This design was run with a modified .lib file in place of the original IHP SG13G2 PDK's. Gate delays, capacitances and power were changed (see the excerpt below), so these are not the results of the original IHP SG13G2. The PDK's .lef, .gds and wire RC files are unchanged.

`src/rtl/rx80211a_pkg.sv`:
```
// Shared definitions for the 802.11a receive bit path: states, rate table,
// field tags, error codes and SIGNAL field bit positions.
package rx80211a_pkg;

    typedef enum logic [2:0] {
        ST_IDLE,
        ST_HDR,
        ST_CHECK,
        ST_CALC,
        ST_DATA
    } state_t;

    localparam logic [3:0] RATE_6M  = 4'b1101;
    localparam logic [3:0] RATE_9M  = 4'b1111;
    localparam logic [3:0] RATE_12M = 4'b0101;
    localparam logic [3:0] RATE_18M = 4'b0111;
    localparam logic [3:0] RATE_24M = 4'b1001;
    localparam logic [3:0] RATE_36M = 4'b1011;
    localparam logic [3:0] RATE_48M = 4'b0001;
    localparam logic [3:0] RATE_54M = 4'b0011;

    localparam logic [1:0] FIELD_SERVICE = 2'd0;
    localparam logic [1:0] FIELD_PSDU    = 2'd1;
    localparam logic [1:0] FIELD_TAIL    = 2'd2;
    localparam logic [1:0] FIELD_PAD     = 2'd3;

    localparam logic [1:0] ERR_NONE   = 2'd0;
    localparam logic [1:0] ERR_PARITY = 2'd1;
    localparam logic [1:0] ERR_RATE   = 2'd2;
    localparam logic [1:0] ERR_LENGTH = 2'd3;

    localparam int SIG_RATE_LSB = 0;
    localparam int SIG_RESERVED = 4;
    localparam int SIG_LEN_LSB  = 5;
    localparam int SIG_LEN_MSB  = 16;
    localparam int SIG_PARITY   = 17;
    localparam int SIG_TAIL_LSB = 18;
    localparam int SIG_TAIL_MSB = 23;
    localparam int SIG_BITS     = 24;

    localparam int SERVICE_BITS = 16;
    localparam int TAIL_BITS    = 6;

    // Zero marks an illegal rate code.
    function automatic logic [7:0] rate_to_ndbps(input logic [3:0] code);
        case (code)
            RATE_6M:  return 8'd24;
            RATE_9M:  return 8'd36;
            RATE_12M: return 8'd48;
            RATE_18M: return 8'd72;
            RATE_24M: return 8'd96;
            RATE_36M: return 8'd144;
            RATE_48M: return 8'd192;
            RATE_54M: return 8'd216;
            default:  return 8'd0;
        endcase
    endfunction

endpackage

```
`src/rtl/rx_symbol_calc.sv`:
```
// Iterative symbol calculator: adds N_DBPS once per cycle until the running
// total covers SERVICE+PSDU+TAIL, giving N_SYM, N_DATA and the pad count.
module rx_symbol_calc #(
    parameter int CNT_W = 16
) (
    input  logic             Clk,
    input  logic             Reset,
    input  logic             clear,
    input  logic             start,
    input  logic [7:0]       ndbps,
    input  logic [CNT_W-1:0] need,
    output logic             done,
    output logic [CNT_W-1:0] n_sym,
    output logic [CNT_W-1:0] n_data,
    output logic [7:0]       num_pads
);

    logic             running;
    logic [CNT_W-1:0] acc;
    logic [CNT_W-1:0] cnt;
    logic [7:0]       ndbps_r;
    logic [CNT_W-1:0] need_r;
    logic [CNT_W-1:0] acc_next;

    // done is combinational so the caller sees it in the same cycle as the last add.
    assign acc_next = acc + CNT_W'(ndbps_r);
    assign done     = running && (acc_next >= need_r);
    assign n_sym    = cnt + CNT_W'(1);
    assign n_data   = acc_next;
    assign num_pads = 8'(acc_next - need_r);

    always_ff @(posedge Clk) begin
        if (Reset || clear) begin
            running <= 1'b0;
            acc     <= '0;
            cnt     <= '0;
            ndbps_r <= '0;
            need_r  <= '0;
        end else if (start) begin
            running <= 1'b1;
            acc     <= '0;
            cnt     <= '0;
            ndbps_r <= ndbps;
            need_r  <= need;
        end else if (running) begin
            acc <= acc_next;
            cnt <= cnt + CNT_W'(1);
            if (done)
                running <= 1'b0;
        end
    end

endmodule

```
`src/rtl/rx_signal_frame_ctrl.sv`:
```
// Receive frame controller: captures and validates SIGNAL, sizes the DATA
// field, then streams tagged DATA bits to the descrambler.
module rx_signal_frame_ctrl
    import rx80211a_pkg::*;
#(
    parameter int LEN_W        = 12,
    parameter int CNT_W        = 16,
    parameter int PARITY_CHECK = 1,
    parameter int TAIL_CHECK   = 0
) (
    input  logic             Clk,
    input  logic             Reset,
    input  logic             abort,
    input  logic             frame_start,
    input  logic             in_bit,
    input  logic             in_valid,
    output logic             in_ready,
    output logic             out_bit,
    output logic             out_valid,
    input  logic             out_ready,
    output logic [1:0]       out_field,
    output logic             out_last,
    output logic [3:0]       rate,
    output logic [LEN_W-1:0] length,
    output logic [CNT_W-1:0] n_sym,
    output logic [7:0]       num_pads,
    output logic             hdr_valid,
    output logic             hdr_error,
    output logic [1:0]       err_code,
    output logic             busy
);

    state_t           state;
    logic [4:0]       bit_cnt;
    logic [23:0]      sig;
    logic [CNT_W-1:0] need_r;
    logic [CNT_W-1:0] n_data_r;
    logic [CNT_W-1:0] data_cnt;

    logic [3:0]       rate_field;
    logic [LEN_W-1:0] len_field;
    logic [CNT_W-1:0] need_field;
    logic [7:0]       ndbps;
    logic             parity_bad;
    logic             rate_bad;
    logic             len_bad;
    logic             calc_start;
    logic             calc_done;
    logic [CNT_W-1:0] calc_n_sym;
    logic [CNT_W-1:0] calc_n_data;
    logic [7:0]       calc_pads;
    logic [1:0]       field_tag;
    logic             accept;

    // R1 arrives first and lands in the MSB of the rate code.
    assign rate_field = {sig[SIG_RATE_LSB], sig[SIG_RATE_LSB+1], sig[SIG_RATE_LSB+2], sig[SIG_RATE_LSB+3]};
    assign len_field  = LEN_W'(sig[SIG_LEN_MSB:SIG_LEN_LSB]);
    assign need_field = CNT_W'(SERVICE_BITS + TAIL_BITS) + (CNT_W'(len_field) << 3);
    assign ndbps      = rate_to_ndbps(rate_field);
    assign parity_bad = (PARITY_CHECK != 0) && (^sig[SIG_PARITY:0]);
    assign rate_bad   = (ndbps == 8'd0);
    assign len_bad    = (len_field == '0) || sig[SIG_RESERVED] ||
                        ((TAIL_CHECK != 0) && (sig[SIG_TAIL_MSB:SIG_TAIL_LSB] != '0));
    assign calc_start = (state == ST_CHECK) && !abort && !parity_bad && !rate_bad && !len_bad;

    assign in_ready = (state == ST_HDR) || ((state == ST_DATA) && (!out_valid || out_ready));
    assign accept   = in_valid && in_ready;
    assign busy     = (state != ST_IDLE);

    always_comb begin
        field_tag = FIELD_PAD;
        if (data_cnt < CNT_W'(SERVICE_BITS))
            field_tag = FIELD_SERVICE;
        else if (data_cnt < need_r - CNT_W'(TAIL_BITS))
            field_tag = FIELD_PSDU;
        else if (data_cnt < need_r)
            field_tag = FIELD_TAIL;
    end

    rx_symbol_calc #(.CNT_W(CNT_W)) u_calc (
        .Clk      (Clk),
        .Reset    (Reset),
        .clear    (abort),
        .start    (calc_start),
        .ndbps    (ndbps),
        .need     (need_field),
        .done     (calc_done),
        .n_sym    (calc_n_sym),
        .n_data   (calc_n_data),
        .num_pads (calc_pads)
    );

    // The output register drains in every state; abort drops it outright.
    always_ff @(posedge Clk) begin
        if (Reset) begin
            state     <= ST_IDLE;
            bit_cnt   <= '0;
            sig       <= '0;
            need_r    <= '0;
            n_data_r  <= '0;
            data_cnt  <= '0;
            out_bit   <= 1'b0;
            out_valid <= 1'b0;
            out_field <= FIELD_SERVICE;
            out_last  <= 1'b0;
            rate      <= '0;
            length    <= '0;
            n_sym     <= '0;
            num_pads  <= '0;
            hdr_valid <= 1'b0;
            hdr_error <= 1'b0;
            err_code  <= ERR_NONE;
        end else begin
            hdr_valid <= 1'b0;
            hdr_error <= 1'b0;
            if (out_valid && out_ready) begin
                out_valid <= 1'b0;
                out_last  <= 1'b0;
            end
            if (abort) begin
                state     <= ST_IDLE;
                out_valid <= 1'b0;
                out_last  <= 1'b0;
            end else begin
                case (state)
                    ST_IDLE: begin
                        if (frame_start) begin
                            state    <= ST_HDR;
                            bit_cnt  <= '0;
                            err_code <= ERR_NONE;
                        end
                    end
                    ST_HDR: begin
                        if (in_valid) begin
                            sig[bit_cnt] <= in_bit;
                            bit_cnt      <= bit_cnt + 5'd1;
                            if (bit_cnt == 5'(SIG_BITS - 1))
                                state <= ST_CHECK;
                        end
                    end
                    ST_CHECK: begin
                        rate   <= rate_field;
                        length <= len_field;
                        need_r <= need_field;
                        if (parity_bad) begin
                            hdr_error <= 1'b1;
                            err_code  <= ERR_PARITY;
                            state     <= ST_IDLE;
                        end else if (rate_bad) begin
                            hdr_error <= 1'b1;
                            err_code  <= ERR_RATE;
                            state     <= ST_IDLE;
                        end else if (len_bad) begin
                            hdr_error <= 1'b1;
                            err_code  <= ERR_LENGTH;
                            state     <= ST_IDLE;
                        end else begin
                            state <= ST_CALC;
                        end
                    end
                    ST_CALC: begin
                        if (calc_done) begin
                            n_sym     <= calc_n_sym;
                            num_pads  <= calc_pads;
                            n_data_r  <= calc_n_data;
                            data_cnt  <= '0;
                            hdr_valid <= 1'b1;
                            state     <= ST_DATA;
                        end
                    end
                    ST_DATA: begin
                        if (accept) begin
                            out_bit   <= in_bit;
                            out_valid <= 1'b1;
                            out_field <= field_tag;
                            out_last  <= (data_cnt == n_data_r - CNT_W'(1));
                            data_cnt  <= data_cnt + CNT_W'(1);
                            if (data_cnt == n_data_r - CNT_W'(1))
                                state <= ST_IDLE;
                        end
                    end
                    default: state <= ST_IDLE;
                endcase
            end
        end
    end

endmodule

```
`config.mk`:
```
export PLATFORM = ihp-sg13g2
export DESIGN_NAME = rx_signal_frame_ctrl
export DESIGN_NICKNAME = d
export VERILOG_FILES = /design/src/rtl/rx80211a_pkg.sv /design/src/rtl/rx_symbol_calc.sv /design/src/rtl/rx_signal_frame_ctrl.sv
export SDC_FILE = /design/constraint.sdc
export NUM_CORES = 1
export LEC_CHECK = 0
export BUFFER_PORTS_ARGS = -buffer_cell sg13g2_buf_2
export CAP_MARGIN = 5
export CELL_PAD_IN_SITES_DETAIL_PLACEMENT = 1
export CELL_PAD_IN_SITES_GLOBAL_PLACEMENT = 2
export CORE_MARGIN = 20
export CORE_UTILIZATION = 44
export DETAILED_ROUTE_END_ITERATION = 10
export LIB_FILES = /design/modified/sg13g2_stdcell_typ_1p20V_25C.lib
export PLACE_DENSITY_LB_ADDON = 0.2
export SYNTH_ARGS = -nofsm -noshare
export SYNTH_HDL_FRONTEND = slang
export SYNTH_SLANG_ARGS = --single-unit
```
`constraint.sdc`:
```
create_clock -name Clk -period 3.25 [get_ports Clk]
set_input_delay 0.325 -clock Clk [delete_from_list [all_inputs] [get_ports Clk]]
set_output_delay 0.325 -clock Clk [all_outputs]
set_load 0.02 [all_outputs]
```
`ihp-sg13g2_excerpts/config.mk`:
```
# From ihp-sg13g2/config.mk (excerpt)
# A value set with ?= is a default, which the design's own settings replace.
export DONT_USE_CELLS += \
sg13g2_lgcp_1 \
sg13g2_sighold \
sg13g2_slgcp_1 \
sg13g2_dfrbp_2
export MIN_ROUTING_LAYER    ?= Metal2
export MAX_ROUTING_LAYER    ?= Metal5
```
`ihp-sg13g2_excerpts/tech.lef`:
```
# From ihp-sg13g2/lef/sg13g2_tech.lef (excerpt)
LAYER Metal1
  TYPE ROUTING ;
  DIRECTION HORIZONTAL ;
  PITCH 0.42 ;
  WIDTH 0.16 ;
END Metal1
LAYER Metal2
  TYPE ROUTING ;
  DIRECTION VERTICAL ;
  PITCH 0.48 ;
  WIDTH 0.20 ;
END Metal2
LAYER Metal3
  TYPE ROUTING ;
  DIRECTION HORIZONTAL ;
  PITCH 0.42 ;
  WIDTH 0.20 ;
END Metal3
LAYER Metal4
  TYPE ROUTING ;
  DIRECTION VERTICAL ;
  PITCH 0.48 ;
  WIDTH 0.20 ;
END Metal4
LAYER Metal5
  TYPE ROUTING ;
  DIRECTION HORIZONTAL ;
  PITCH 0.42 ;
  WIDTH 0.20 ;
END Metal5
# From ihp-sg13g2/lef/sg13g2_stdcell.lef (excerpt)
SITE CoreSite
  CLASS CORE ;
  SIZE 0.48 BY 3.78 ;
END CoreSite
```
`ihp-sg13g2_excerpts/setRC.tcl`:
```
# From ihp-sg13g2/setRC.tcl (excerpt)
# Resistance in kohm and capacitance in pF, per um of wire. Final timing uses extracted values instead.
set_layer_rc -layer Metal2 -resistance 2.53519E-03 -capacitance 1.69121E-04
set_layer_rc -layer Metal3 -resistance 1.54329E-03 -capacitance 1.82832E-04
set_layer_rc -layer Metal4 -resistance 6.31424E-04 -capacitance 1.66454E-04
set_layer_rc -layer Metal5 -resistance 6.84051E-04 -capacitance 8.57431E-05
set_wire_rc -signal -resistance 2.07259E-03 -capacitance 1.73072E-04
set_wire_rc -clock -resistance 2.48603E-03 -capacitance 1.44812E-04
```
`ihp-sg13g2_excerpts/modified/cells.lib`:
```
/* modified .lib: these are not the original PDK's values */
/* Excerpt of the modified library that the flow read. Cells: for some kinds of gate, the type with
   the most instances after synthesis of run 1. Some cells of the worst setup path after synthesis
   of run 1 are included. Delay tables are given for some arcs of that path, cut to the rows and
   columns near its slews and loads. Of an arc's conditions, only those that set its delay on the
   path are kept. The other tables are samples, cut to their first index points. Other cells,
   attributes and tables are omitted. */
/* /design/modified/sg13g2_stdcell_typ_1p20V_25C.lib (modified) */
library (sg13g2_stdcell_typ_1p20V_25C) {
  delay_model : table_lookup;
  capacitive_load_unit (1,pf);
  leakage_power_unit : "1pW";
  time_unit : "1ns";
  voltage_unit : "1V";
  nom_voltage : 1.2;
  power_lut_template (POWER_7x7ds1) {
    variable_1 : input_transition_time;
    variable_2 : total_output_net_capacitance;
  }
  lu_table_template (TIMING_DELAY_7x7ds1) {
    variable_1 : input_net_transition;
    variable_2 : total_output_net_capacitance;
  }
  power_lut_template (passive_POWER_7x1ds1) {
    variable_1 : input_transition_time;
  }
  cell (sg13g2_a21oi_1) {
    area : 9.072;
    cell_leakage_power : 125.925;
    pin (Y) {
      direction : "output";
      function : "!((A1*A2)+B1)";
    }
    pin (A1) {
      direction : "input";
      capacitance : 0.00424963;
      rise_capacitance : 0.00421015;
      fall_capacitance : 0.00428911;
    }
    pin (A2) {
      direction : "input";
      capacitance : 0.00429978;
      rise_capacitance : 0.00436511;
      fall_capacitance : 0.00423446;
    }
    pin (B1) {
      direction : "input";
      capacitance : 0.00405839;
      rise_capacitance : 0.00415781;
      fall_capacitance : 0.00395898;
    }
  }
  cell (sg13g2_a221oi_1) {
    area : 14.5152;
    pin (Y) {
      direction : "output";
      function : "!((A1*A2)+(B1*B2)+C1)";
      timing () {
        related_pin : "A1";
        timing_sense : negative_unate;
        timing_type : combinational;
        when : "(A2 * B1 * !B2 * !C1)";
        cell_rise (TIMING_DELAY_7x7ds1) {
          index_1 ("0.0966, 0.174, 0.3294");
          index_2 ("0.001, 0.0234");
          values ( \
            "0.131083, 0.327666", \
            "0.150167, 0.34993", \
            "0.177567, 0.389893" \
          );
        }
      }
    }
    pin (A1) {
      direction : "input";
      capacitance : 0.00418284;
      rise_capacitance : 0.00414716;
      fall_capacitance : 0.00421851;
    }
    pin (A2) {
      direction : "input";
      capacitance : 0.00423348;
      rise_capacitance : 0.00430157;
      fall_capacitance : 0.00416541;
    }
    pin (B1) {
      direction : "input";
      capacitance : 0.00412359;
      rise_capacitance : 0.00411186;
      fall_capacitance : 0.00413532;
    }
    pin (B2) {
      direction : "input";
      capacitance : 0.00425903;
      rise_capacitance : 0.0043502;
      fall_capacitance : 0.00416788;
    }
    pin (C1) {
      direction : "input";
      capacitance : 0.00402682;
      rise_capacitance : 0.00413605;
      fall_capacitance : 0.00391759;
    }
  }
  cell (sg13g2_and2_1) {
    area : 9.072;
    cell_leakage_power : 144.491;
    pin (X) {
      direction : "output";
      function : "(A*B)";
      timing () {
        related_pin : "A";
        timing_sense : positive_unate;
        timing_type : combinational;
        cell_rise (TIMING_DELAY_7x7ds1) {
          index_1 ("0.0186, 0.0966, 0.174");
          index_2 ("0.001, 0.0234, 0.039");
          values ( \
            "0.053038, 0.108066, 0.143028", \
            "0.0787898, 0.134596, 0.169498", \
            "0.0956888, 0.152156, 0.187238" \
          );
        }
      }
    }
    pin (A) {
      direction : "input";
      capacitance : 0.00274596;
      rise_capacitance : 0.00274792;
      fall_capacitance : 0.002744;
    }
    pin (B) {
      direction : "input";
      capacitance : 0.00273901;
      rise_capacitance : 0.00279666;
      fall_capacitance : 0.00268136;
    }
  }
  cell (sg13g2_buf_1) {
    area : 7.2576;
    cell_leakage_power : 125.761;
    pin (X) {
      direction : "output";
      function : "A";
    }
    pin (A) {
      direction : "input";
      capacitance : 0.00307821;
      rise_capacitance : 0.00311811;
      fall_capacitance : 0.00303831;
    }
  }
  cell (sg13g2_buf_16) {
    area : 45.36;
    pin (X) {
      direction : "output";
      function : "A";
      timing () {
        related_pin : "A";
        timing_sense : positive_unate;
        timing_type : combinational;
        cell_fall (TIMING_DELAY_7x7ds1) {
          index_1 ("0.0186, 0.0966");
          index_2 ("0.001, 0.3744");
          values ( \
            "0.0580731, 0.119195", \
            "0.0921444, 0.154457" \
          );
        }
      }
    }
    pin (A) {
      direction : "input";
      capacitance : 0.0231879;
      rise_capacitance : 0.0235767;
      fall_capacitance : 0.022799;
    }
  }
  cell (sg13g2_dfrbpq_1) {
    area : 48.9888;
    cell_leakage_power : 387.992;
    pin (Q) {
      direction : "output";
      function : "IQ";
      timing () {
        related_pin : "CLK";
        timing_sense : non_unate;
        timing_type : rising_edge;
        cell_rise (TIMING_DELAY_7x7ds1) {
          index_1 ("0.0186, 0.0966");
          index_2 ("0.001, 0.0234, 0.039");
          values ( \
            "0.15006, 0.212694, 0.254277", \
            "0.186128, 0.249314, 0.291009" \
          );
        }
      }
    }
    pin (CLK) {
      direction : "input";
      capacitance : 0.00337901;
      rise_capacitance : 0.00362261;
      fall_capacitance : 0.00309481;
      internal_power () {
        rise_power (passive_POWER_7x1ds1) {
          index_1 ("0.0186, 0.0966, 0.174");
          values ( \
            "0.00784323, 0.00756895, 0.0075877" \
          );
        }
      }
    }
    pin (D) {
      direction : "input";
      capacitance : 0.00173194;
      rise_capacitance : 0.00171963;
      fall_capacitance : 0.00174426;
    }
    pin (RESET_B) {
      direction : "input";
      capacitance : 0.00620573;
      rise_capacitance : 0.00621784;
      fall_capacitance : 0.00619562;
    }
    ff (IQ,IQN) {
      clear : "RESET_B'";
      clocked_on : "CLK";
      next_state : "D";
    }
  }
  cell (sg13g2_inv_1) {
    area : 5.4432;
    cell_leakage_power : 61.7431;
    pin (Y) {
      direction : "output";
      function : "!(A)";
      timing () {
        related_pin : "A";
        timing_sense : negative_unate;
        timing_type : combinational;
        cell_rise (TIMING_DELAY_7x7ds1) {
          index_1 ("0.0186, 0.0966, 0.174");
          index_2 ("0.001, 0.0234, 0.039");
          values ( \
            "0.024472, 0.101027, 0.152483", \
            "0.0474017, 0.151581, 0.205087", \
            "0.0588566, 0.191626, 0.251372" \
          );
        }
      }
    }
    pin (A) {
      direction : "input";
      capacitance : 0.00346961;
      rise_capacitance : 0.00353223;
      fall_capacitance : 0.00340701;
    }
  }
  cell (sg13g2_mux2_1) {
    area : 18.144;
    cell_leakage_power : 199.535;
    pin (X) {
      direction : "output";
      function : "(!S*A0)+(S*A1)";
    }
    pin (A0) {
      direction : "input";
      capacitance : 0.00336447;
      rise_capacitance : 0.00341584;
      fall_capacitance : 0.00331308;
    }
    pin (A1) {
      direction : "input";
      capacitance : 0.00349038;
      rise_capacitance : 0.00354155;
      fall_capacitance : 0.00343921;
    }
    pin (S) {
      direction : "input";
      capacitance : 0.00611088;
      rise_capacitance : 0.00616687;
      fall_capacitance : 0.00605488;
    }
  }
  cell (sg13g2_mux2_2) {
    area : 19.9584;
    pin (X) {
      direction : "output";
      function : "(!S*A0)+(S*A1)";
      timing () {
        related_pin : "S";
        timing_sense : negative_unate;
        timing_type : combinational;
        when : "(A0 * !A1)";
        cell_fall (TIMING_DELAY_7x7ds1) {
          index_1 ("0.174, 0.3294");
          index_2 ("0.001, 0.0468");
          values ( \
            "0.150237, 0.205293", \
            "0.171686, 0.226712" \
          );
        }
      }
    }
    pin (A0) {
      direction : "input";
      capacitance : 0.00335422;
      rise_capacitance : 0.00340198;
      fall_capacitance : 0.00330645;
    }
    pin (A1) {
      direction : "input";
      capacitance : 0.00347908;
      rise_capacitance : 0.003527;
      fall_capacitance : 0.00343115;
    }
    pin (S) {
      direction : "input";
      capacitance : 0.00610104;
      rise_capacitance : 0.00615721;
      fall_capacitance : 0.00604486;
    }
  }
  cell (sg13g2_nand2_1) {
    area : 7.2576;
    cell_leakage_power : 59.3093;
    pin (Y) {
      direction : "output";
      function : "!(A*B)";
      timing () {
        related_pin : "A";
        timing_sense : negative_unate;
        timing_type : combinational;
        cell_rise (TIMING_DELAY_7x7ds1) {
          index_1 ("0.0186, 0.0966, 0.174");
          index_2 ("0.001, 0.0234, 0.039");
          values ( \
            "0.0261257, 0.0998893, 0.14961", \
            "0.0502614, 0.14894, 0.200435", \
            "0.0623062, 0.187804, 0.245449" \
          );
        }
      }
      internal_power () {
        related_pin : "B";
        rise_power (POWER_7x7ds1) {
          index_1 ("0.0186, 0.0966, 0.174");
          index_2 ("0.001, 0.0234");
          values ( \
            "0.00210997, 0.00226955", \
            "0.00194495, 0.00212231", \
            "0.00207079, 0.0020556" \
          );
        }
      }
    }
    pin (A) {
      direction : "input";
      capacitance : 0.00317452;
      rise_capacitance : 0.0032204;
      fall_capacitance : 0.00312864;
    }
    pin (B) {
      direction : "input";
      capacitance : 0.00327593;
      rise_capacitance : 0.00340563;
      fall_capacitance : 0.00314622;
    }
  }
  cell (sg13g2_nor2_1) {
    area : 7.2576;
    cell_leakage_power : 75.4604;
    pin (Y) {
      direction : "output";
      function : "!(A+B)";
      timing () {
        related_pin : "A";
        timing_sense : negative_unate;
        timing_type : combinational;
        cell_rise (TIMING_DELAY_7x7ds1) {
          index_1 ("0.0186, 0.0966, 0.174");
          index_2 ("0.001, 0.0234");
          values ( \
            "0.0289441, 0.119313", \
            "0.0452713, 0.140788", \
            "0.0541429, 0.159525" \
          );
        }
      }
      internal_power () {
        related_pin : "B";
        rise_power (POWER_7x7ds1) {
          index_1 ("0.0186, 0.0966");
          index_2 ("0.001, 0.0234");
          values ( \
            "0.00188939, 0.00224278", \
            "0.00181883, 0.00202853" \
          );
        }
      }
    }
    pin (A) {
      direction : "input";
      capacitance : 0.0035576;
      rise_capacitance : 0.00352425;
      fall_capacitance : 0.00359094;
    }
    pin (B) {
      direction : "input";
      capacitance : 0.0034153;
      rise_capacitance : 0.00350154;
      fall_capacitance : 0.00332905;
    }
  }
  cell (sg13g2_o21ai_1) {
    area : 9.072;
    cell_leakage_power : 77.2504;
    pin (Y) {
      direction : "output";
      function : "!((A1+A2)*B1)";
      timing () {
        related_pin : "A1";
        timing_sense : negative_unate;
        timing_type : combinational;
        cell_fall (TIMING_DELAY_7x7ds1) {
          index_1 ("0.174, 0.3294");
          index_2 ("0.001, 0.0234, 0.039");
          values ( \
            "0.0701111, 0.160912, 0.213761", \
            "0.0869466, 0.198548, 0.257362" \
          );
        }
      }
    }
    pin (A1) {
      direction : "input";
      capacitance : 0.00505732;
      rise_capacitance : 0.00519627;
      fall_capacitance : 0.00491838;
    }
    pin (A2) {
      direction : "input";
      capacitance : 0.0050109;
      rise_capacitance : 0.00529131;
      fall_capacitance : 0.00473049;
    }
    pin (B1) {
      direction : "input";
      capacitance : 0.00481445;
      rise_capacitance : 0.00494943;
      fall_capacitance : 0.00467946;
    }
  }
  cell (sg13g2_or2_1) {
    area : 9.072;
    cell_leakage_power : 142.47;
    pin (X) {
      direction : "output";
      function : "(A+B)";
      timing () {
        related_pin : "A";
        timing_sense : positive_unate;
        timing_type : combinational;
        cell_rise (TIMING_DELAY_7x7ds1) {
          index_1 ("0.0186, 0.0966, 0.174");
          index_2 ("0.001, 0.0234");
          values ( \
            "0.0636944, 0.138245", \
            "0.105689, 0.180832", \
            "0.132772, 0.208896" \
          );
        }
      }
    }
    pin (A) {
      direction : "input";
      capacitance : 0.00311063;
      rise_capacitance : 0.00309872;
      fall_capacitance : 0.00312252;
    }
    pin (B) {
      direction : "input";
      capacitance : 0.00289437;
      rise_capacitance : 0.00295969;
      fall_capacitance : 0.00282904;
    }
  }
  cell (sg13g2_tiehi) {
    area : 7.2576;
    cell_leakage_power : 36.5816;
    pin (L_HI) {
      direction : "output";
      function : "1";
    }
  }
  cell (sg13g2_xnor2_1) {
    area : 14.5152;
    cell_leakage_power : 122.703;
    pin (Y) {
      direction : "output";
      function : "!(A^B)";
      timing () {
        related_pin : "A";
        timing_sense : non_unate;
        timing_type : combinational;
        cell_rise (TIMING_DELAY_7x7ds1) {
          index_1 ("0.0186, 0.0966");
          index_2 ("0.001, 0.0234, 0.039");
          values ( \
            "0.0571159, 0.195736, 0.290164", \
            "0.0860347, 0.229512, 0.324323" \
          );
        }
      }
    }
    pin (A) {
      direction : "input";
      capacitance : 0.00556557;
      rise_capacitance : 0.00559843;
      fall_capacitance : 0.00553271;
    }
    pin (B) {
      direction : "input";
      capacitance : 0.00503743;
      rise_capacitance : 0.00505851;
      fall_capacitance : 0.00501634;
    }
  }
}
```
(results with the modified .lib)
======== Word-level counts from Yosys, hierarchy flattened ========
Memories as Yosys holds them, arrays and structs flattened. A register that Yosys moved wholly into a read port is not among the register bits.
Index checks and enable logic that the tools add are counted.
W data, S select, Z words.
cells by class
  add/sub/neg operators ................... 8
  order comparisons ....................... 6
  eq/ne operators ......................... 13
  mux-type cells .......................... 42
  bitwise gates (word level) .............. 3
  reduce and logical (&&, ||, !) cells .... 38
operators by type and width
  cell                     number
  $add A16 B1 Y16 const B  2
  $lt A16 B16 Y1           2
  $mux W16                 2
  $pmux W16 S2             1
  $bwmux W24               1
  $mux W2                  9
  $mux W3                  6
  $reduce_xor A18 Y1       1
  $add A16 B8 Y16          1
  $add A5 B15 Y16 const A  1
  $eq A16 B16 Y1           1
  $ge A16 B16 Y1           1
  $lt A16 B5 Y1 const B    1
  $sub A16 B1 Y16 const B  1
  $sub A16 B3 Y16 const B  1
  $mux W1                  15
  $pmux W3 S5              1
  $logic_not A12 Y1        1
  $reduce_and A4 Y1        3
  $mux W5                  2
  $pmux W5 S2              1
  $logic_and A1 B1 Y1      9
  $reduce_and A3 Y1        3
  $logic_not A8 Y1         1
  24 further kinds         43
word-level totals
  register bits after elaboration ......... 186
  bits in read-only memories .............. 96
  input bits .............................. 7
  output and inout port bits .............. 51
  logic and storage cells ................. 133
  memories kept ........................... 1
memory list
  name              words  width  read ports  clocked after memory_dff  write ports  RTL line            text
  (name not given)  16     6      1           1                         0            rx80211a_pkg.sv:46  case (code)

======== Depth between registers and ports, before layout ========
Gate-level depths: netlist of run 1.
  depth in word-level cells ............... 7
  mapped depth ............................ 15
  gate-level depth less buffers ........... 10

======== Hierarchy ========
From an unflattened synthesis of run 1, not the netlist that was laid out.
unflattened totals
  cells, all modules ...................... 1386
  area total of the unflattened synthesis .. 20291.8 sq um
by module, submodules not included
  module                times used  cells an instance  area each (sq um)  seq. area each (sq um)
  rx_signal_frame_ctrl  1           894                13380.9            6172.6
  rx_symbol_calc        1           492                6910.9             2792.4

======== Worst setup path after synthesis of run 1 ========
No wires, ideal clock.
  path kind ............................... register -> register
  from .................................... register u_calc.ndbps_r[3]
  to ...................................... register n_sym[10]
  library setup time ...................... 0.111 ns
  data arrival time ....................... 2.059 ns
  data required time ...................... 3.139 ns
  slack ................................... 1.080 ns
  stages on the path, launching flop included .. 13
  buffers on the path ..................... 2
  clock period less this slack ............ 2.170 ns
  cells stage by stage .................... dfrbpq_1 > xnor2_1 > mux2_2 > a221oi_1 > a221oi_1 > a221oi_1 > a221oi_1 > a221oi_1 > o21ai_1 > a21o_1 > buf_8 > buf_16 > mux2_1
on the way
  word-level cells in the longest chain between the ends .. 4
RTL lines
  item                         RTL line                     text
  start, declared              rx_symbol_calc.sv:21         logic [7:0] ndbps_r;
  start signal, assigned       rx_symbol_calc.sv:43         ndbps_r <= ndbps;
  $add A16 B8 Y16              rx_symbol_calc.sv:26         assign acc_next = acc + CNT_W'(ndbps_r);
  $ge A16 B16 Y1               rx_symbol_calc.sv:27         assign done = running && (acc_next >= need_r);
  $logic_and A1 B1 Y1          rx_symbol_calc.sv:27
  $reduce_and A3 Y1 (no line)  --
  end signal, assigned         rx_signal_frame_ctrl.sv:163  n_sym <= calc_n_sym;
  end, declared                rx_signal_frame_ctrl.sv:25   output logic [CNT_W-1:0] n_sym,
Every way passes these cells.
A chain may end at the register's enable or synchronous reset.

======== Worst setup path in the final report of run 1 ========
  from .................................... register u_calc.ndbps_r[2]
  to ...................................... register n_sym[15]
Same word-level chain as after synthesis.

======== Cells and area after synthesis of run 1, for the excerpt's cell types ========
instances and area
  cell type         number  area of all instances (sq um)
  dfrbpq_1          173     8475.1
  nor2_1            173     1255.6
  nand2_1           159     1154.0
  buf_1             106     769.3
  o21ai_1           88      798.3
  a21oi_1           85      771.1
  xnor2_1           73      1059.6
  mux2_1            59      1070.5
  inv_1             46      250.4
  and2_1            28      254.0
  a221oi_1          19      275.8
  or2_1             14      127.0
  mux2_2            7       139.7
  buf_16            2       90.7
  tiehi             1       7.3
  other types (20)  352     3798.6
  all cells         1385    20296.9

======== Worst setup path after synthesis of run 1, arc by arc ========
No wires, ideal clock.
launch
  path kind ............................... register -> register
  launch clock arrival .................... 0.0000 ns
arc by arc
  cell type  arc       edge in and out  input transition (ns)  fanout  load capacitance (pF)  cell delay (ns)  output arrival (ns)
  dfrbpq_1   CLK to Q  rise to rise     0.0000                 4       0.0167                 0.1852           0.1852
  xnor2_1    A to Y    rise to rise     0.0743                 4       0.0190                 0.1922           0.3775
  mux2_2     S to X    rise to fall     0.1968                 2       0.0073                 0.1610           0.5384
  a221oi_1   A2 to Y   fall to rise     0.0306                 4       0.0178                 0.2647           0.8031
  a221oi_1   A2 to Y   rise to fall     0.2814                 1       0.0042                 0.1505           0.9536
  a221oi_1   A1 to Y   fall to rise     0.1022                 2       0.0099                 0.2107           1.1643
  a221oi_1   A2 to Y   rise to fall     0.1916                 2       0.0097                 0.1564           1.3207
  a221oi_1   B2 to Y   fall to rise     0.1247                 2       0.0087                 0.2076           1.5284
  o21ai_1    A1 to Y   rise to fall     0.1763                 2       0.0123                 0.1165           1.6449
  a21o_1     A2 to X   fall to fall     0.0826                 1       0.0114                 0.1518           1.7967
  buf_8      A to X    fall to fall     0.0535                 8       0.0819                 0.0997           1.8964
  buf_16     A to X    fall to fall     0.0428                 10      0.0606                 0.0785           1.9749
  mux2_1     S to X    fall to rise     0.0257                 1       0.0017                 0.0846           2.0594
at the end point
  data arrival time ....................... 2.0594 ns
  data required time ...................... 3.1391 ns
  slack ................................... 1.0796 ns

(results with the modified .lib)
==> metrics.md, run 1 <==
| Metric | Value |
|---|---|
| Status | finished, violations left |
| Failing checks | max-fanout violations |
| Setup crit start kind | register |
| Detail Placement HPWL | 32.99 mm |
| R2R Setup Slk | 0.49 ns |
| Worst Path Max Fanout | 7 |
| Setup violators final | 0 |
| Dpl ws | 0.4598 ns |
| Hold-fix buffers at CTS | 0 |
| Pre-antenna DRT Iters | 5 |
| Cells along the critical path | a22oi_1, o21ai_1, nand2_1, xnor2_1, a21oi_1, a221oi_1, a221oi_1, o21ai_1, a21o_1, buf_1, buf_1, mux2_2 |
| Ys Warns | 1 |
| Initial core utilization | 44.69% |
| Row count | 56 |
| Arr. time, crit path | 3.04 ns |
| H-tree levels | 5 |
| Maxcap violations | 0 |
| Achievable clock frequency | 361.9 MHz |
| Yosys top cell area share | 41.76% |
| Worst-Margin Slew | 0.5608 ns |
| Setup TNS Final | 0 ns |
| Core Area | 45,420 um^2 |
| Slew Viols, Final | 0 |
| Slowest CP cell | xnor2_1 |
| Skew-Pair Late Insertion Delay | 0.39 ns |
| Final ANT Viol Nets | 0 |
| Root buffer cell | buf_8 |
| R2r endpoint | n_sym[15] |
| Final min period | 2.764 ns |
| Largest net degree at the start of global routing | 17 |
| Hold endpoint | out_last |
| Initial antenna violation count | 0 |
| Netlist cell types | 35 |
| CP top delay family | compound AO/OA/AOI/OAI gates |
| Worst reg2reg startpoint | u_calc.ndbps_r[2] |
| Area growth from synthesis to layout | 14.73% |
| Nets | 1,638 |
| Max-fanout violation count | 1 |
| Vias | 9,498 |
| Cell Area, Synth | 20,300 um^2 |
| Hold Crit Class | in -> reg |
| Max_slew headroom | 77.64% |
| Metal2 usage | 22.21% |
| Largest cells by area after synthesis | dfrbpq_1 (42%), nor2_1 (6.2%), nand2_1 (5.7%), mux2_1 (5.3%), xnor2_1 (5.2%) |
| Worst-case vdd ir drop | 6.559 mV |
| GR Layer Usage Metal4 | 0% |
| Routed len/inst | 25.46 um |
| CTS tree | done |
| Worst Setup End Kind | register |
| RSZ-0062 raised after global routing | no |
| Vias in the first global route | 10,040 |
| Resized Gates After CTS | 0 |
| Tot Pwr | 0.004146 W |
| Clock skew | 0.01557 ns |
| Fillers | 3,206 |
| Number of buffer and inverter stages on the critical path | 2 |
| Total Routing Usage GR | 8.609% |
| Grt peak-use layer | Metal2 |
| Final Cycle Share | 85.03% |
| Slowest cell delay on critical path | 0.27 ns |
| Post-CTS setup buffers | 0 |
| Worst hold path depth | 4 |
| Num ports | 58 |
| Reg clk slew, reported paths | 0.03 ns |
| Worst endpoint required time | 3.53 ns |
| Most frequent cells in the layout | nor2_1 (173), dfrbpq_1 (173), tiehi (173), nand2_1 (159), o21ai_1 (88) |
| Cell count along the critical path | 12 |
| Gpl congestion | 0.4735 |
| Num CTS Buffers | 49 |
| Power per cell area | 178.0 nW/um^2 |
| DRC | 0 |
| Mean Syn Cell Area | 14.66 um^2 |
| Tapcell Cnt | 0 |
| ANT cells | 0 |
| Die Span Y | 254.8 um |
| Die W | 254.8 um |
| PnR worst setup slack | 0.4864 ns |
| Share of cells above drive strength 1 | 7.917% |
| Die area | 64,910 um^2 |
| Gr ovfl total | 0 |
| Metal3 Resource Use GR | 13.20% |
| Leakage | 904.1 nW |
| Synth area leader | dfrbpq_1 |
| Reg2Reg Depth | 12 |
| Clock Path Buffers | 3 |
| Final WL | 41.80 mm |
| Synth Register Bits | 173 |
| DRT iter0 DRCs | 395 |
| Final hold vios | 0 |
| Sink Count | 173 |
| Global-route wire length before repair | 66.55 mm |
| Seq/Total Area, Yosys | 41.76% |
| Worst setup path class | reg -> reg |
| Via density | 5.784 |
| Worst Hold Launch | out_ready |
| IO Port Bufs | 56 |
| Post-Synthesis Cells | 1,385 |
cells by family after synthesis:
| group | share of synthesized area, % |
|---|---|
| AO/OA/AOI/OAI | 11.05 |
| XOR/XNOR | 7.795 |
| buffers and inverters | 6.007 |
| flip-flops | 41.76 |
| multiplexers | 5.963 |
| other | 0.07151 |
| AND/OR/NAND/NOR | 27.36 |
layer usage:
| metal | routed length [um] | vias up |
|---|---|---|
| Metal1 | - | 5113 |
| Metal4 | 674 | 0 |
| Metal2 | 23410 | 4289 |
| Metal3 | 17720 | 96 |
| Metal5 | 0 | - |
layout make-up:
class                   instances  area, um^2  share of cell area, %
inverters                      46       250.4                  1.075
tie cells                     174        1263                  5.423
clock buffers                  62        1622                  6.965
repair buffers                136        1089                  4.675
flip-flops and latches        173        8475                  36.39
multi-input cells            1051       10590                  45.47
worst min-delay path, cell delays in order:
cell	delay, ns
buf_2	0.06
a22oi_1	0.07
o21ai_1	0.05
and2_1	0.05
cells in the mapped netlist (all sizes together):
| cell | count |
|---|---|
| dfrbpq | 173 |
| nor2 | 173 |
| nand2 | 159 |
| buf | 113 |
| o21ai | 88 |
| a21oi | 87 |
| nor2b | 81 |
| xnor2 | 73 |
| mux2 | 66 |
| nor3 | 53 |
| inv | 46 |
| nand3 | 38 |
| xor2 | 36 |
| nand2b | 34 |
| and2 | 28 |
| a22oi | 21 |
| nor4 | 20 |
| a221oi | 19 |
| or2 | 14 |
| nand3b | 13 |
| a21o | 11 |
| and4 | 9 |
| nand4 | 9 |
| and3 | 7 |
| or4 | 7 |
| or3 | 5 |
| tiehi | 1 |
| tielo | 1 |
where the power goes:
part | switching (W) | internal (W)
clock network | 0.000873 | 0.00111
registers | 0.00000287 | 0.00205
logic | 0.0000882 | 0.0000199
how the worst max path moves through the flow:
stage                       from         to  slack (ns)
2_1_floorplan  u_calc.ndbps_r[3]  n_sym[10]        1.08
3_3_place_gp   u_calc.ndbps_r[3]  n_sym[15]        0.57
3_5_place_dp   u_calc.ndbps_r[2]  n_sym[15]        0.46
4_1_cts        u_calc.ndbps_r[2]  n_sym[15]        0.47
5_1_grt        u_calc.ndbps_r[2]  n_sym[15]        0.25
6_report       u_calc.ndbps_r[2]  n_sym[15]        0.49
stage by stage:
step	hold slack, ns	instances	util (%)	cell area [um^2]
6_report	0.2126	1642	51.27	23290
5_1_grt	0.1996	1642	51.27	23290
4_1_cts	0.1865	1642	51.27	23290
3_3_place_gp	0.2680	1580	47.70	21670
3_5_place_dp	0.2683	1580	47.70	21670
2_1_floorplan	0.2541	1557	-	21550
flip-flops by register name, indices dropped and copies added, names as in the netlist, 3 cells and up:
name	count
bit_cnt	5
data_cnt	16
length	12
n_data_r	14
n_sym	16
ndbps	6
need_r	13
num_pads	6
rate	4
sig	18
state	3
u_calc.acc	14
u_calc.cnt	16
u_calc.ndbps_r	6
u_calc.need_r	14
(Power assumes the default switching activity.)
==> inputs of run 2 (changes only) <==
--- a/config.mk
+++ b/config.mk
@@ -9,11 +9,14 @@
 export CAP_MARGIN = 5
 export CELL_PAD_IN_SITES_DETAIL_PLACEMENT = 1
 export CELL_PAD_IN_SITES_GLOBAL_PLACEMENT = 2
+export CORE_ASPECT_RATIO = 0.7
 export CORE_MARGIN = 20
 export CORE_UTILIZATION = 44
 export DETAILED_ROUTE_END_ITERATION = 10
 export LIB_FILES = /design/modified/sg13g2_stdcell_typ_1p20V_25C.lib
 export PLACE_DENSITY_LB_ADDON = 0.2
+export RECOVER_POWER = 50
+export REMOVE_ABC_BUFFERS = 1
 export SYNTH_ARGS = -nofsm -noshare
 export SYNTH_HDL_FRONTEND = slang
 export SYNTH_SLANG_ARGS = --single-unit
(results with the modified .lib)
==> run 2 against run 1 <==
  * The run still ends with max-fanout violations unresolved
  * Non-clock buffer count increased by 5
  * Sequential share of layout area increased by 0.085 points
  * Via count increased by 1.1%
  * Cell area decreased by 0.23%
  * Combinational power about the same
  * Critical path depth decreased by 1
  * Clock power about the same
==> metrics.md, run 2 (same netlist as run 1, synthesis figures left out) <==
| Metric | Value |
|---|---|
| Status | finished, violations left |
| Failing checks | max-fanout violations |
| Setup TNS Final | 0 ns |
| DRC | 0 |
| R2R Setup Slk | 0.44 ns |
| Sink Count | 173 |
| Setup violators final | 0 |
| Max-fanout violation count | 1 |
| Setup crit start kind | register |
| Power per cell area | 177.9 nW/um^2 |
| Vias | 9,607 |
| Share of cells above drive strength 1 | 4.857% |
| Worst Path Max Fanout | 8 |
| Slowest CP cell | a21o_1 |
| CTS tree | done |
| Slowest cell delay on critical path | 0.33 ns |
| Post-CTS setup buffers | 0 |
| Resized Gates After CTS | 0 |
| IO Port Bufs | 56 |
| Most frequent cells in the layout | nor2_1 (173), dfrbpq_1 (173), tiehi (173), nand2_1 (159), buf_1 (135) |
| Max_slew headroom | 84.26% |
| Area growth from synthesis to layout | 14.46% |
| Fillers | 3,097 |
| Hold-fix buffers at CTS | 0 |
| Number of buffer and inverter stages on the critical path | 1 |
| Tapcell Cnt | 0 |
| Hold Crit Class | in -> reg |
| CP top delay family | compound AO/OA/AOI/OAI gates |
| Die area | 65,190 um^2 |
| Initial antenna violation count | 0 |
| Cells along the critical path | a22oi_1, o21ai_1, nand2_1, xnor2_1, a21oi_1, a221oi_1, a221oi_1, o21ai_1, a21o_1, buf_1, mux2_2 |
| Worst Setup End Kind | register |
| RSZ-0062 raised after global routing | no |
| Reg2Reg Depth | 11 |
| Metal4 wire len | 311 um |
| Cell count along the critical path | 11 |
| Dpl ws | 0.4275 ns |
| Initial core utilization | 45.54% |
| Global-route wire length before repair | 69.11 mm |
| Gr ovfl total | 0 |
| Total Routing Usage GR | 8.839% |
| Largest net degree at the start of global routing | 17 |
| WL Metal2 | 22.72 mm |
| Worst-case vdd ir drop | 3.694 mV |
| Vias in the first global route | 10,371 |
| Die W | 296.7 um |
| Arr. time, crit path | 3.09 ns |
| Root buffer cell | buf_8 |
| Num CTS Buffers | 49 |
| Max FFs per register | 18 |
| Clock Path Buffers | 3 |
| Worst-Margin Slew | 0.3946 ns |
| Largest Register | sig |
| Clock skew | 0.007147 ns |
| Crit path to | n_sym[15] |
| Nets | 1,643 |
| Final ANT Viol Nets | 0 |
| Via density | 5.833 |
| Worst Hold Launch | out_ready |
| Row count | 46 |
| Worst setup path class | reg -> reg |
| Final WL | 43.55 mm |
| Worst endpoint required time | 3.53 ns |
| Core Area | 44,570 um^2 |
| Num ports | 58 |
| H-tree levels | 5 |
| Die Span Y | 219.7 um |
| Maxcap violations | 0 |
| Reg clk slew, reported paths | 0.03 ns |
| PnR worst setup slack | 0.4394 ns |
| Final hold vios | 0 |
| Worst reg2reg startpoint | u_calc.ndbps_r[2] |
| DRT iter0 DRCs | 344 |
| Leakage | 875.3 nW |
| ANT cells | 0 |
| Slew Viols, Final | 0 |
| Skew-Pair Late Insertion Delay | 0.39 ns |
| Achievable clock frequency | 355.8 MHz |
| DR WL Metal3 | 20.46 mm |
| Final Cycle Share | 86.48% |
| Pre-antenna DRT Iters | 4 |
| Gpl congestion | 0.4784 |
| R2r endpoint | n_sym[15] |
| Detail Placement HPWL | 34.36 mm |
| Routed len/inst | 26.44 um |
| Crit path launch | u_calc.ndbps_r[2] |
| Final min period | 2.811 ns |
-- run 2: changes by cell type in the layout (fill, tap and decap cells not counted) --
cell and delta:
buf_1 +55, buf_2 -50
-- run 2: power breakdown --
group | switching, W | internal, W | total (W)
clock | 0.000858 | 0.00111 | 0.00197
combinational | 0.0000902 | 0.0000198 | 0.000110
sequential | 0.00000274 | 0.00205 | 0.00205
total | 0.000951 | 0.00318 | 0.00413
-- run 2: through the flow --
step / util (%) / instances / hold slack [ns] / power, W / area (um^2)
final: 52.13 / 1647 / 0.2063 / 0.004133 / 23230
after CTS: 52.34 / 1647 / 0.1766 / 0.004165 / 23330
after global placement: 48.70 / 1585 / 0.2680 / 0.002175 / 21710
after global routing: 52.13 / 1647 / 0.1881 / 0.004285 / 23230
after floorplan: - / 1444 / 0.2541 / 0.002129 / 20580
after detailed placement: 48.70 / 1585 / 0.2708 / 0.002177 / 21710
-- run 2: per-layer routing --
layer   global-route usage, %  part of all wire (%)  vias to the layer above
Metal3                  15.20                    47                       84
Metal5                      0                  0.12                        -
Metal2                  20.73                    52                     4402
Metal1                      -                     -                     5116
Metal4                      0                  0.71                        5
-- run 2: how the worst min path moves through the flow --
stage,endpoint,slack (ns),cells after the start
floorplan,u_calc.need_r[7],0.25,2
global placement,u_calc.need_r[7],0.27,2
detailed placement,u_calc.need_r[7],0.27,2
CTS,out_last,0.18,4
global route,out_last,0.19,4
finish,out_last,0.21,4
-- run 2: tightest hold or removal path, stage by stage --
cell     delay (ns)
buf_2          0.06
a22oi_1        0.07
o21ai_1        0.04
and2_1         0.06
-- run 2: final cells by class --
| class | count | area (um^2) | share of cell area, % |
|---|---|---|---|
| tie | 174 | 1263 | 5.435 |
| inverter | 46 | 250.4 | 1.078 |
| multi-input combinational | 1051 | 10590 | 45.58 |
| timing repair buffer | 141 | 1034 | 4.451 |
| clock buffer | 62 | 1622 | 6.982 |
| sequential | 173 | 8475 | 36.48 |
